## config.mk

```make
export PLATFORM = asap7
export DESIGN_NAME = fm_audio_precond
export DESIGN_NICKNAME = d
export VERILOG_FILES = /design/src/rtl/fm_pkg.sv /design/src/rtl/sat_s16.sv /design/src/rtl/fm_audio_precond.sv
export SDC_FILE = /design/constraint.sdc
export NUM_CORES = 1
export LEC_CHECK = 0
export BUFFER_PORTS_ARGS = -buffer_cell BUFx4_ASAP7_75t_R
export CAP_MARGIN = 25
export CORE_ASPECT_RATIO = 0.9
export CORE_MARGIN = 1
export CORE_UTILIZATION = 45
export CORNER = TC
export CTS_BUF_LIST = BUFx16f_ASAP7_75t_R
export CTS_CLUSTER_DIAMETER = 40
export DETAILED_ROUTE_END_ITERATION = 8
export PLACE_DENSITY = 0.73
export SKIP_CTS_REPAIR_TIMING = 1
export SLEW_MARGIN = 20
export SYNTH_ARGS = -nofsm -noshare
export SYNTH_HDL_FRONTEND = slang
export SYNTH_HIERARCHICAL = 1
export SYNTH_MINIMUM_KEEP_SIZE = 0
export SYNTH_SLANG_ARGS = --single-unit
```

## constraint.sdc

```tcl
# times in ps, capacitances in fF
create_clock -name clk -period 1610 [get_ports clk]
set_clock_uncertainty 15 [all_clocks]
set_input_delay 322 -clock clk [delete_from_list [all_inputs] [get_ports clk]]
set_output_delay 322 -clock clk [all_outputs]
set_load 2 [all_outputs]
```

## src/rtl/fm_pkg.sv

```systemverilog
// rtl/fm_pkg.sv - shared widths, limits and FSM encoding for the FM audio path
// Purpose: common definitions used by the audio preconditioner, the modulator
//          and the demodulator so sample formats and clamp limits agree.
// Contents: sample/difference/emphasis widths, Q1.15 shift, 16-bit clamp
//           limits, preconditioner FSM state type.
package fm_pkg;

  localparam int SAMPLE_W  = 16;      // modulator sample width
  localparam int DIFF_W    = 17;      // DC-removed sample width
  localparam int EMPH_W    = 19;      // pre-emphasised sample width
  localparam int Q15_SHIFT = 15;      // Q1.15 scaling
  localparam int SAT_MAX   = 32767;
  localparam int SAT_MIN   = -32768;

  typedef enum logic [2:0] {
    ST_IDLE,
    ST_CONV,
    ST_DCB,
    ST_PRE,
    ST_SAT
  } fm_state_t;

endpackage

```

## src/rtl/sat_s16.sv

```systemverilog
// rtl/sat_s16.sv - combinational 19-bit to 16-bit signed clamp
// Purpose: clamps a pre-emphasised sample into the 16-bit signed range.
// Ports:
//   din   in   EMPH_W    signed value to clamp
//   dout  out  SAMPLE_W  clamped signed value
module sat_s16
  import fm_pkg::*;
(
  input  logic signed [EMPH_W-1:0]   din,
  output logic signed [SAMPLE_W-1:0] dout
);

  localparam logic signed [EMPH_W-1:0] HI = EMPH_W'(SAT_MAX);
  localparam logic signed [EMPH_W-1:0] LO = EMPH_W'(SAT_MIN);

  always_comb begin
    if (din > HI) begin
      dout = SAMPLE_W'(SAT_MAX);
    end else if (din < LO) begin
      dout = SAMPLE_W'(SAT_MIN);
    end else begin
      dout = din[SAMPLE_W-1:0];
    end
  end

endmodule

```

## src/rtl/fm_audio_precond.sv

```systemverilog
// rtl/fm_audio_precond.sv - ADC sample conditioning ahead of the FM modulator
// Purpose: offset-binary to two's complement, DC removal, pre-emphasis and
//          16-bit saturation; output held steady between samples.
// Ports:
//   clk           in   1        system clock
//   rst_n         in   1        asynchronous active-low reset
//   enable        in   1        0 idles the pipeline and forces sample_out to 0
//   adc_valid     in   1        one-cycle strobe qualifying adc_raw
//   adc_raw       in   ADC_W    raw offset-binary ADC code
//   sample_out    out  16       signed conditioned sample
//   sample_valid  out  1        one-cycle pulse when sample_out updates
//   busy          out  1        FSM outside IDLE
//   drop_cnt      out  16       saturating count of strobes dropped while busy
module fm_audio_precond
  import fm_pkg::*;
#(
  parameter int ADC_W        = 12,
  parameter int DC_SHIFT     = 10,
  parameter int PRE_A        = 19661,
  parameter int MUTE_SAMPLES = 2048
) (
  input  logic                       clk,
  input  logic                       rst_n,
  input  logic                       enable,
  input  logic                       adc_valid,
  input  logic [ADC_W-1:0]           adc_raw,
  output logic signed [SAMPLE_W-1:0] sample_out,
  output logic                       sample_valid,
  output logic                       busy,
  output logic [15:0]                drop_cnt
);

  localparam int          ACC_W     = SAMPLE_W + DC_SHIFT + 1;
  localparam int          PROD_W    = 2 * DIFF_W;
  localparam logic [15:0] PRE_A_U   = 16'(PRE_A);
  localparam logic [15:0] MUTE_INIT = 16'(MUTE_SAMPLES);

  fm_state_t                 state, next_state;
  logic [ADC_W-1:0]          raw_q;
  logic signed [SAMPLE_W-1:0] x_q;
  logic signed [DIFF_W-1:0]  y_q, y_prev;
  logic signed [EMPH_W-1:0]  e_q;
  logic signed [ACC_W-1:0]   dc_acc;
  logic [15:0]               mute_cnt;
  logic                      en_q;

  logic signed [ADC_W-1:0]    raw_tc;
  logic signed [DIFF_W-1:0]   dc, y_next;
  logic signed [PROD_W-1:0]   prod;
  logic signed [EMPH_W-1:0]   e_next;
  logic signed [SAMPLE_W-1:0] e_sat;
  logic                       prod_unused;

  // Flipping the MSB turns offset-binary into two's complement.
  assign raw_tc = {~raw_q[ADC_W-1], raw_q[ADC_W-2:0]};

  // Arithmetic shift of the pre-update accumulator is just its top bits.
  assign dc     = dc_acc[ACC_W-1:DC_SHIFT];
  assign y_next = DIFF_W'(x_q) - dc;

  // The only multiplier: unsigned Q1.15 coefficient times previous y.
  assign prod        = PROD_W'($signed({1'b0, PRE_A_U})) * PROD_W'(y_prev);
  assign e_next      = EMPH_W'(y_q) - $signed(prod[Q15_SHIFT +: EMPH_W]);
  assign prod_unused = ^prod[Q15_SHIFT-1:0];

  assign busy = (state != ST_IDLE);

  sat_s16 u_sat (
    .din  (e_q),
    .dout (e_sat)
  );

  always_ff @(posedge clk or negedge rst_n) begin
    if (!rst_n) begin
      state <= ST_IDLE;
    end else begin
      state <= next_state;
    end
  end

  always_comb begin
    next_state = state;
    if (!enable) begin
      next_state = ST_IDLE;
    end else begin
      case (state)
        ST_IDLE: if (adc_valid) next_state = ST_CONV;
        ST_CONV: next_state = ST_DCB;
        ST_DCB:  next_state = ST_PRE;
        ST_PRE:  next_state = ST_SAT;
        ST_SAT:  next_state = ST_IDLE;
        default: next_state = ST_IDLE;
      endcase
    end
  end

  always_ff @(posedge clk or negedge rst_n) begin
    if (!rst_n) begin
      raw_q        <= '0;
      x_q          <= '0;
      y_q          <= '0;
      y_prev       <= '0;
      e_q          <= '0;
      dc_acc       <= '0;
      mute_cnt     <= MUTE_INIT;
      en_q         <= 1'b0;
      sample_out   <= '0;
      sample_valid <= 1'b0;
      drop_cnt     <= '0;
    end else begin
      en_q         <= enable;
      sample_valid <= 1'b0;

      if (enable && adc_valid && busy && drop_cnt != 16'hFFFF) begin
        drop_cnt <= drop_cnt + 16'd1;
      end

      if (!enable) begin
        // Aborts any in-flight sample; filter history is left intact.
        sample_out <= '0;
      end else begin
        if (!en_q) begin
          mute_cnt <= MUTE_INIT;
        end
        case (state)
          ST_IDLE: if (adc_valid) raw_q <= adc_raw;
          ST_CONV: x_q <= SAMPLE_W'(raw_tc) <<< (SAMPLE_W - ADC_W);
          ST_DCB: begin
            y_q    <= y_next;
            dc_acc <= dc_acc + ACC_W'(y_next);
          end
          ST_PRE: begin
            e_q    <= e_next;
            y_prev <= y_q;
          end
          ST_SAT: begin
            sample_valid <= 1'b1;
            if (mute_cnt != 16'd0) begin
              sample_out <= '0;
              mute_cnt   <= mute_cnt - 16'd1;
            end else begin
              sample_out <= e_sat;
            end
          end
          default: ;
        endcase
      end
    end
  end

endmodule

```

# Yosys cells after proc, flatten, opt, wreduce, memory -nomap -nowiden
# Index checks and enable logic that the tools add are counted.
# totals
memories	0
out_inout_bits	34
register_bits	157
rom_bits	0
inputBits	16
wordCells	51
latch_bits	0
ram_bits	0
# classes
muxes	13
n_eq_ne	7
reduce_logical	10
magnitude_cmp	2
div	0
n_bitwise	1
n_shift	0
mul	1
n_addsub	5
# op_table
cell	n
two-way mux 16 bit	8
multiplier 16 x 17 -> 33 bit, first input constant	1
adder 27 x 17 -> 27 bit	1
greater-than comparator 19 x 16 -> 1 bit, second input constant	1
< comparator 19 x 16 -> 1 bit, second input constant	1
subtractor 17 x 18 -> 19 bit	1
subtractor 16 x 17 -> 17 bit	1
adder 16 x 1 -> 16 bit, second input constant	1
inequality test 16 bit, second input constant	1
nonzero test 16 bit	1
subtractor 16 x 1 -> 16 bit, second input constant	1
case mux 3 bit (4 select lines)	1
equality test 3 x 2 -> 1 bit, second input constant	2
two-way mux 3 bit	2
AND reduction 2 bit	3
equality test 3 x 1 -> 1 bit, second input constant	1
equality test 3 bit, second input constant	1
logical AND 1 bit	3
logical NOT 3 bit	1
inequality test 3 bit, second input constant	1
AND reduction 3 bit	1
nonzero test 3 bit	1
two-way mux 1 bit	2
inequality test 2 x 1 -> 1 bit, second input constant	1
inverter 1 bit	1

# Logic depth before layout (Yosys ltp)
# Gate-level depths: netlist (run 1).
# logic_depth
ltp_word	6
ltp_mapped	28
depth_no_buf	27

# By module
# Netlist (run 1), hierarchy kept.
# modules_own_cells
module	instances	cells_each	seq_area_each_um2	area_each_um2
fm_audio_precond	1	1599	59.136	213.349
sat_s16	1	55	0.000	5.103

# Worst setup path before layout (run 1)
# Ideal clock, no wire load.
# synth_timing
path_kind	register -> register
startpoint	reg y_prev[16]
endpoint	reg e_q[16]
setup_time_ps	18.9
path_stages_with_launch	26
t_arrival_ps	1124.1
n_path_buf	1
t_required_ps	1576.1
path_slack_ps	452.0
synth_period_minus_slack_ps	1158.0
cell_sequence	DFFASRHQNx1 BUFx2 INVx1 AND2x2 INVx1 AND2x2 XNOR2x2 FAx1 FAx1 FAx1 FAx1 XOR2x2 AND3x1 AOI21x1 OA211x2 XNOR2x2 INVx1 AO221x1 AO221x1 AND3x1 AO221x1 AO21x1 AO22x1 FAx1 NAND2x1 OA21x2
# synth_between
elab_chain_cells	2
# synth_lines
item	line	text
start, declared	fm_audio_precond.sv:41	logic signed [DIFF_W-1:0] y_q, y_prev;
start signal, assigned	fm_audio_precond.sv:134	y_prev <= y_q;
multiplier 16 x 17 -> 33 bit	fm_audio_precond.sv:62	assign prod = PROD_W'($signed({1'b0, PRE_A_U})) * PROD_W'(y_prev);
subtractor 17 x 18 -> 19 bit	fm_audio_precond.sv:63	assign e_next = EMPH_W'(y_q) - $signed(prod[Q15_SHIFT +: EMPH_W]);
end signal, assigned	fm_audio_precond.sv:133	e_q <= e_next;
end, declared	fm_audio_precond.sv:42	logic signed [EMPH_W-1:0] e_q;
# Every way passes these cells.
# A chain may end at the register's enable or synchronous reset.

# Worst setup path in the final report (run 1)
# Ends and elaborated chain as after synthesis.

==> results by group, run 1 <==
Placed design
  • Placed Area: approximately 230 um^2
  • Detail Placement HPWL: approximately 3200 um
  • Worst slack at placement: roughly 380 ps
  • Routability Congestion: a little over 0.6
  • # port buffers: between 40 and 50

Synthesis
  • Ys Warns: 33
  • Synth cell types: 46
  • Adder-Cell Fraction of Synth Area: 11.53%
  • Post-Syn Area: ~220 um^2
  • XOR/XNOR share of the synthesized area: 15.13%
  • Seq/Total Area, Yosys: between 20 and 30%
  • Post-Synthesis Cells: between 1500 and 2000
  • Main combinational cell family by area after synthesis: simple AND/OR/NAND/NOR gates
  • Top FF cell, synth: DFFASRHQNx1
  • Post-synth ARST share: 100.0%
  • Simple-gate portion of the synthesized area: 21.99%
  • #FFs+latches synth: 156
  • Post-synthesis compound-gate area fraction: about 17%
  • Avg Cell Area, Syn: 0.1321 um^2

Setup path
  • Critical path type: reg -> reg
  • WP data arrival: 1258 ps
  • Crit path from: y_prev[16]
  • CP Max Fanout: 18
  • Critical path launch point type: flip-flop
  • Number of cells on the worst reg-to-reg path: 25
  • R2R Path Start: y_prev[16]
  • Type of element capturing the critical path: flip-flop
  • R2r endpoint: e_q[16]
  • CP endpoint: e_q[16]
  • CP required: between 1500 and 2000 ps
  • Register-to-Register Setup Slack: about 380 ps

Timing
  • Final-report setup violation count: 0
  • Minimum clock period: roughly 1200 ps
  • Max-slew violations: 0
  • Worst setup margin: between 300 and 400 ps
  • Setup TNS: 0 ps
  • Final Hold Viols: 0
  • Max-slew headroom: a little over a quarter
  • Max frequency: between 800 and 900 MHz
  • Worst-Margin Slew: between 200 and 250 ps
  • Worst hold margin: roughly 42 ps
  • Fin crit share: between 70 and 80%
  • RSZ-0062 raised after global routing: no

CTS
  • Clk Latency, worst-skew pair: 65 ps
  • CTS tree: built
  • CTS buffer count: 17
  • # H-tree levels: 4
  • Root Buffer: BUFx16f
  • CTS sink count: ~160
  • Worst-path clk slew: 14 ps
  • Clk buf depth: 2

Die
  • Die H: 22.90 um
  • # rows: between 70 and 80
  • Initial Util: a little under half
  • Die Wd: about 25 um
  • Die ar.: around 580 um^2
  • Top Ports: 50
  • Core region area: a little under 500 um^2

Run status
  • Status: finished, final reports clean

Route
  • Post-Route WL: 4092 um
  • # DRC: 0
  • Via count: about 15000
  • Drt first pass iters: 4
  • Via/cell ratio: about 7.5
  • Drt wl/cell: between 2 and 2.5 um
  • Initial DRC Count: 306
  • Detail Route Antenna Nets: 0

Worst hold path
  • Hold Crit Class: reg -> reg

Global routing
  • Grt M3 use: around 17%
  • Vias in the first global route: about 13000
  • Largest net degree at the start of global routing: 91
  • Global-route wire length before repair: about 6600 um
  • Overflow after GRT: 0
  • Most crowded layer after global routing: M2
  • GRT Total Usage: under 10%
  • M4 Use GR: ~1.7%
  • GR Layer Usage M2: a little over a fifth

Layout
  • Cell area after layout: 236.3 um^2
  • Commonest non-fill, non-tap cell in the layout: INVx1
  • Layout area overhead: 8.189%
  • Ant diodes: 0
  • Fill count: 2300
  • Commonest cells after routing, fill and taps aside: INVx1 (215), XNOR2x2 (158), DFFASRHQNx1 (156), TIEHIx1 (156), NAND2x1 (123)
  • Share of cells above drive strength 1: 34.09%
  • Final #Nets: between 1500 and 2000

Job
  • Maxcap violations: 0
## worst min path at each step
stage	startpoint	to	slack, ps	cells past startpoint
after floorplan	e_q[11]	e_q[11]	40	1
after global placement	e_q[11]	e_q[11]	42	1
after detailed placement	e_q[11]	e_q[11]	43	1
after CTS	e_q[11]	e_q[11]	42	1
after global routing	e_q[11]	e_q[11]	45	1
final	e_q[11]	e_q[11]	42	1
## cells in the mapped netlist, types with 5 or more instances
cell type      n  share of area (%)
AND2x2        82                3.3
AND3x1        64                2.6
AND4x1        17               0.79
AO211x2        7               0.75
AO21x1        72                2.9
AO221x1       14               0.93
AO22x1         7               0.42
AO32x1        20                1.1
AOI211x1       7               0.56
AOI21x1       22                1.2
AOI22x1        7               0.47
BUFx2         81                2.7
DFFASRHQNx1  156                 27
FAx1          97                9.1
INVx1        216                4.3
MAJx2         41                2.5
NAND2x1      123                4.9
NAND3x1        5               0.37
NOR2x1        64                2.6
NOR3x1         5               0.37
OA211x2       24                1.3
OA21x2        99                4.6
OAI21x1       24                1.3
OR2x2         56                2.2
OR3x1         75                3.0
OR4x1         27                1.3
XNOR2x2      158                 12
XOR2x2        47                3.5
## cell type report
class                      count  area, um^2  area share (%)
clock buffer                  17       5.453           2.307
clock inverter                15       2.056          0.8698
inverter                     217       9.521           4.028
multi-input combinational   1192       143.0           60.51
sequential                   156       59.14           25.02
tap                          154       4.491           1.900
tie                          156       6.823           2.887
timing repair buffer          54       5.847           2.474
## stage by stage
step           std cells  util (%)
5_1_grt             1961     49.07
3_3_place_gp        1928     47.42
2_1_floorplan       1809         -
3_5_place_dp        1928     47.42
6_report            1961     49.07
4_1_cts             1960     48.98
## sequential cells by signal, indices dropped and copies added, names as in the netlist, 16 cells and up
name        count
e_q            18
mute_cnt       16
y_q            17
sample_out     16
dc_acc         27
y_prev         17
drop_cnt       16
## worst max-delay path, stage by stage (launching register included)
cell	delay [ps]
DFFASRHQNx1	145
INVx1	26
BUFx3	54
AND2x2	42
INVx1	21
AND2x2	28
XNOR2x2	42
FAx1	63
FAx1	78
FAx1	81
FAx1	102
XOR2x2	59
AND3x1	39
AOI21x1	19
OA211x2	45
XNOR2x2	43
INVx1	12
AO221x1	37
AO221x1	36
AND3x1	22
AO221x1	42
AO21x1	27
AO22x1	30
FAx1	46
NAND2x1	20
OA21x2	26
## routing by layer
layer  wire (um)  vias up
M5            59        0
M6             0        0
M4           374       72
M1             -     5357
M2          1620     8428
M3          2038      803
M7             0        -
## kinds of logic (layout without fill, tap and decap cells)
logic type,Yosys count,after routing
AOI/OAI and AO/OA,319,319
xor gates and xnor gates,206,206
adders and majority gates,138,138
buffers and inverters,305,303
DFF,156,156
other,1,156
and+or+nand+nor,529,529
Power of run 1 is not shown: default switching activity piles up to over one toggle a cycle in this logic, so the estimate is an artifact.
==> run 2: changes to the inputs <==
--- a/config.mk
+++ b/config.mk
@@ -14,7 +14,7 @@
 export CTS_BUF_LIST = BUFx16f_ASAP7_75t_R
 export CTS_CLUSTER_DIAMETER = 40
 export DETAILED_ROUTE_END_ITERATION = 8
-export PLACE_DENSITY = 0.73
+export PLACE_DENSITY = 0.75
 export SKIP_CTS_REPAIR_TIMING = 1
 export SLEW_MARGIN = 20
 export SYNTH_ARGS = -nofsm -noshare
==> constraint.sdc (replaced) <==
# times in ps, capacitances in fF
create_clock -name clk -period 1040 [get_ports clk]
set_clock_uncertainty 15 [all_clocks]
set_input_delay 208 -clock clk [delete_from_list [all_inputs] [get_ports clk]]
set_output_delay 208 -clock clk [all_outputs]
set_load 2 [all_outputs]
==> run 2 against run 1 <==
  * First-iteration DRC count grew 15%
  * Worst setup slack got worse by 370 ps
  * Global-route usage grew 0.24 points
  * Non-clock buffer count increased by 59
  * Utilization increased by 0.97 points
  * Die area is the same
  * Count of clock-buffer cells in the layout stayed put
  * Via count grew 1.3%
  * Worst hold slack better by 0.57 ps
  * Maximum frequency increased by 19%
  * Register-to-register slack worse by 370 ps
==> results by group, run 2 (synthesis gave the netlist of run 1 again) <==
Layout
  • Layout area overhead: 10.32%
  • Fill count: around 2300
  • Largest register FFs: 27
  • Share of cells above drive strength 1: between 30% and 40%
  • Ant diodes: 0
  • Finished Layout Cells: 2020
  • Commonest cells after routing, fill and taps aside: INVx1 (215), XNOR2x2 (158), DFFASRHQNx1 (156), TIEHIx1 (156), NAND2x1 (121)
  • Largest regs: dc_acc x27, e_q x18
  • Final #Nets: about 2000
  • FF+latch area: between 50 and 60 um^2
  • Commonest non-fill, non-tap cell in the layout: INVx1
  • Reg with most FFs: dc_acc
  • Area of the multi-input gates: 143.5 um^2

Setup path
  • Type of element capturing the critical path: flip-flop
  • CP endpoint: e_q[16]
  • Crit path buffers/inverters: 2
  • CP most frequent cell: FAx1
  • Top cell family by delay on the critical path: adder cells
  • Crit path from: y_prev[11]
  • CP required: between 1000 and 1500 ps
  • Register-to-Register Setup Slack: between 5 and 6 ps
  • Critical path launch point type: flip-flop
  • CP Max Fanout: 4
  • CP Depth: 26
  • CP peak stage delay: 80 ps
  • Critical path type: reg -> reg
  • R2R Path Start: y_prev[11]
  • R2r endpoint: e_q[16]
  • Number of cells on the worst reg-to-reg path: 26
  • Slowest cell on the critical path: FAx1
  • WP data arrival: roughly 1100 ps

Route
  • Drt wl/cell: ~2.1 um
  • Detail Route Antenna Nets: 0
  • Via/cell ratio: approximately 7.4
  • Initial DRC Count: about 350
  • Post-Route WL: 4206 um
  • Via count: ~15000
  • Drt first pass iters: 4
  • # DRC: 0

Global routing
  • Vias in the first global route: around 14000
  • Overflow after GRT: 0
  • Global-route wire length before repair: 6784 um
  • Largest net degree at the start of global routing: roughly 110
  • GRT Total Usage: about 8.9%

Placed design
  • Detail Placement HPWL: about 3300 um
  • Routability Congestion: about 0.63
  • Inst Count DP: ~2000
  • # port buffers: between 40 and 50

CTS
  • CTS sink count: around 160
  • Root Buffer: BUFx16f
  • CTS tree: built
  • CTS buffer count: 17
  • # H-tree levels: 4
  • Clk Latency, worst-skew pair: roughly 66 ps
  • Worst-path clk slew: 14 ps
  • Clk buf depth: 2

Job
  • Maxcap violations: 0

Timing
  • RSZ-0062 raised after global routing: yes
  • Max-slew violations: 0
  • Max-slew headroom: about a fifth
  • Fin crit share: slightly below 100%
  • Minimum clock period: 1034 ps
  • Max frequency: between 900 and 1000 MHz
  • Final Hold Viols: 0
  • Final-report setup violation count: 0
  • Worst-Margin Slew: about 250 ps

Die
  • Die ar.: ~580 um^2
  • Die Wd: around 25 um
  • # rows: 77
  • Core region area: a little under 500 um^2
  • Initial Util: 45.36%
  • Top Ports: 50
  • Die H: about 23 um

Run status
  • Status: finished, final reports clean

Worst hold path
  • Hold Crit Class: reg -> reg
  • WHS Path Cells: 1
## run 2: cell type report
cell class	count	area share, %
Clock buffer	17	2.263
Clock inverter	15	0.4477
Inverter	217	4.035
Multi-Input combinational cell	1192	59.53
Sequential cell	156	24.54
Tap cell	154	1.863
Tie cell	156	2.831
Timing Repair Buffer	113	4.495
## run 2: worst reg2reg max path, stage delays in order, from the launching register on
cell	delay, ps
DFFASRHQNx1	75
XNOR2x2	39
XNOR2x2	41
FAx1	76
FAx1	81
FAx1	74
FAx1	64
BUFx3	27
XOR2x2	37
AND2x4	21
AND3x1	27
AND3x1	29
AO21x1	21
XOR2x2	25
NAND2x1	13
FAx1	27
INVx1	19
MAJx2	32
AO221x1	34
AO221x1	37
AND3x1	23
AO221x1	34
AO21x1	24
AO22x2	28
FAx1	46
NAND2x1	18
OA21x2	28
## run 2: how the worst min path moves through the flow
stage             from  endpoint
3_3_place_gp   e_q[11]   e_q[11]
5_1_grt        e_q[11]   e_q[11]
3_5_place_dp   e_q[11]   e_q[11]
2_1_floorplan  e_q[11]   e_q[11]
6_report       e_q[11]   e_q[11]
4_1_cts        e_q[11]   e_q[11]
## run 2: per-stage QoR
stage / area (um^2) / hold WS [ps] / worst slack [ps] / utilization [%] / setup TNS (ps)
6_report: 241.0 / 42.67 / 5.638 / 50.04 / 0
5_1_grt: 241.0 / 44.91 / -26.59 / 50.04 / -30.30
4_1_cts: 237.9 / 43.09 / -42.66 / 49.39 / -57.12
3_5_place_dp: 231.3 / 43.40 / -38.32 / 48.03 / -46.23
3_3_place_gp: 231.3 / 42.85 / -26.27 / 48.03 / -26.27
2_1_floorplan: 225.5 / 39.76 / 2.154 / - / 0
## run 2: metal layers
metal	vias up	GRT usage, %	wire [um]
M7	-	0	0
M4	73	1.792	402
M2	8471	21.92	1592
M6	0	0	0
M3	834	18.08	2155
M5	0	1.330	56
M1	5474	-	-
Power of run 2 is left out for the same reason.
==> run 3: changes to the inputs <==
--- a/config.mk
+++ b/config.mk
@@ -5,6 +5,7 @@
 export SDC_FILE = /design/constraint.sdc
 export NUM_CORES = 1
 export LEC_CHECK = 0
+export ABC_AREA = 1
 export BUFFER_PORTS_ARGS = -buffer_cell BUFx4_ASAP7_75t_R
 export CAP_MARGIN = 25
 export CORE_ASPECT_RATIO = 0.9
==> run 3 against run 2 <==
  * Utilization shrank 0.46 points
  * Critical path type unchanged
  * Final cell count rose by 4.1%
  * Highest routed layer unchanged
  * Register-to-register slack better by 39 ps
  * Design area shrank 0.47%
==> results by group, run 3 <==
Run status
  • Status: finished, final reports clean

Timing
  • Max-slew headroom: between 20% and 30%
  • Final-report setup violation count: 0
  • Final Hold Viols: 0
  • Fin crit share: 95.75%
  • Worst-Margin Slew: between 200 and 250 ps
  • Minimum clock period: about 1000 ps
  • Max-slew violations: 0
  • Max frequency: about 1000 MHz

Die
  • Die Wd: around 25 um
  • # rows: slightly below 80
  • Die ar.: ~580 um^2
  • Top Ports: 50
  • Die H: 22.97 um
  • Core region area: 483.9 um^2
  • Initial Util: 45.45%

Synthesis
  • Avg Cell Area, Syn: 0.1253 um^2
  • Post-synth ARST share: 100.0%
  • Top FF cell, synth: DFFASRHQNx1
  • Synth top cells by count: INVx1 (317), NOR2x1 (212), DFFASRHQNx1 (156), AO21x1 (141), XOR2x2 (139)
  • Seq/Total Area, Yosys: a little over a quarter
  • Post-Syn Area: ~220 um^2
  • Ys Warns: 33
  • Count leader, synth: INVx1
  • Synth cell types: between 40 and 50
  • #FFs+latches synth: about 160
  • Synth area leader: DFFASRHQNx1
  • Synth top area share: 26.89%
  • Main area contributors after synthesis: DFFASRHQNx1 (27%), XOR2x2 (10%), FAx1 (9.0%), NOR2x1 (8.4%), INVx1 (6.3%)
  • Post-Synthesis Cells: roughly 1800

Global routing
  • Vias in the first global route: ~14000
  • Global-route wire length before repair: 6857 um
  • Largest net degree at the start of global routing: 81
  • Overflow after GRT: 0
  • GRT Total Usage: 8.963%

Setup path
  • CP Max Fanout: 8
  • WP data arrival: 1022 ps
  • CP required: 1066 ps
  • Critical path launch point type: flip-flop
  • Critical path type: reg -> reg
  • Type of element capturing the critical path: flip-flop

Layout
  • FF+latch area: ~59 um^2
  • Ant diodes: 0
  • Fin util: about half
  • Finished Layout Cells: 2102
  • Layout area overhead: 9.083%
  • Largest register FFs: 27
  • Share of cells above drive strength 1: between 20% and 30%
  • Fill count: roughly 2300
  • Reg with most FFs: dc_acc
  • Commonest cells after routing, fill and taps aside: INVx1 (316), NOR2x1 (212), DFFASRHQNx1 (156), TIEHIx1 (156), AO21x1 (141)
  • Largest regs: dc_acc x27, e_q x18
  • Commonest non-fill, non-tap cell in the layout: INVx1
  • Area of the multi-input gates: 140.7 um^2
  • Final #Nets: around 2000

CTS
  • Root Buffer: BUFx16f
  • CTS sink count: approximately 160
  • Clk Latency, worst-skew pair: around 63 ps
  • CTS tree: built
  • Clk buf depth: 2
  • Worst-path clk slew: 13 ps
  • # H-tree levels: 4
  • CTS buffer count: 17

Route
  • Drt wl/cell: roughly 2 um
  • Drt first pass iters: 4
  • Initial DRC Count: 207
  • Via count: 14787
  • # DRC: 0
  • Post-Route WL: 4220 um
  • Via/cell ratio: roughly 7
  • Detail Route Antenna Nets: 0

Job
  • Maxcap violations: 0

Placed design
  • Inst Count DP: 2064
  • Detail Placement HPWL: 3377 um
  • # port buffers: 49
  • Routability Congestion: roughly 0.61

Worst hold path
  • Hold Crit Class: reg -> reg
run 3: changes by cell type after synthesis, moves of 33 or more:
cell	before	now
NOR2x1	64	212
XNOR2x2	158	39
INVx1	216	317
XOR2x2	47	139
AO21x1	72	141
AOI21x1	22	81
OA21x2	99	43
OAI21x1	24	77
OR3x1	75	22
OR2x2	56	6
BUFx2	81	48
run 3: cells by family (layout without fill, tap and decap cells):
family | after synthesis | after routing | share of synthesized area [%]
AO/OA/AOI/OAI | 382 | 382 | 18.37
XOR/XNOR | 185 | 185 | 13.54
adder cells (fa/ha/maj) | 107 | 107 | 9.601
buffers and inverters | 393 | 431 | 9.123
flip-flops | 156 | 156 | 26.89
other | 1 | 156 | 0.01989
AND/OR/NAND/NOR | 531 | 531 | 22.46
run 3: cell type report:
| cell class | count | share of cell area [%] |
|---|---|---|
| Multi-Input combinational cell | 1205 | 58.64 |
| Inverter | 327 | 6.036 |
| Clock inverter | 15 | 0.6868 |
| Sequential cell | 156 | 24.65 |
| Tap cell | 154 | 1.872 |
| Tie cell | 156 | 2.845 |
| Timing Repair Buffer | 72 | 2.997 |
| Clock buffer | 17 | 2.273 |
run 3: worst max-delay path, cell delays in order (launching register included):
cell and delay (ps):
DFFASRHQNx1 100, XOR2x2 50, XOR2x2 43, FAx1 44, INVx1 21, FAx1 68, FAx1 81, FAx1 83
XOR2x2 53, AND3x1 27, INVx1 11, OR3x1 30, OAI21x1 25, XNOR2x2 44, FAx1 31, MAJx2 32
AOI21x1 15, AOI21x1 27, NOR2x1 20, OAI21x1 24, OAI21x1 17, AO21x1 27, FAx1 46, NOR2x1 16
AO21x1 21
run 3: stage by stage:
stage               TNS (ps)  setup WS, ps  cell area [um^2]  hold WS, ps
detailed placement         0         26.03             232.2        41.85
finish                     0         44.17             239.9        41.15
CTS                        0         21.60             239.3        41.54
global route        -0.02531      -0.02531             239.9        42.35
floorplan                  0         32.44             226.7        39.71
global placement           0         39.41             232.0        41.74
run 3: final timing paths:
check	startpoint	end	slack, ps	cells past startpoint
worst max register to register	y_prev[4]	e_q[16]	44	24
worst min-delay path	e_q[11]	e_q[11]	41	1
worst max-delay path	y_prev[4]	e_q[16]	44	24
worst min register to register	e_q[11]	e_q[11]	41	1
min in group asynchronous	rst_n	drop_cnt[6]	156	1
max in group asynchronous	rst_n	mute_cnt[11]	631	2
run 3: layer usage:
metal	track usage (%)	part of all wire, %	vias up	wire length (um)
M3	18.43	51	882	2148
M4	1.695	10	87	425
M5	1.416	1.7	0	73
M6	0	0	0	0
M1	-	-	5441	-
M7	0	0	-	0
M2	22.15	37	8377	1572
Power of run 3 is left out for the same reason.
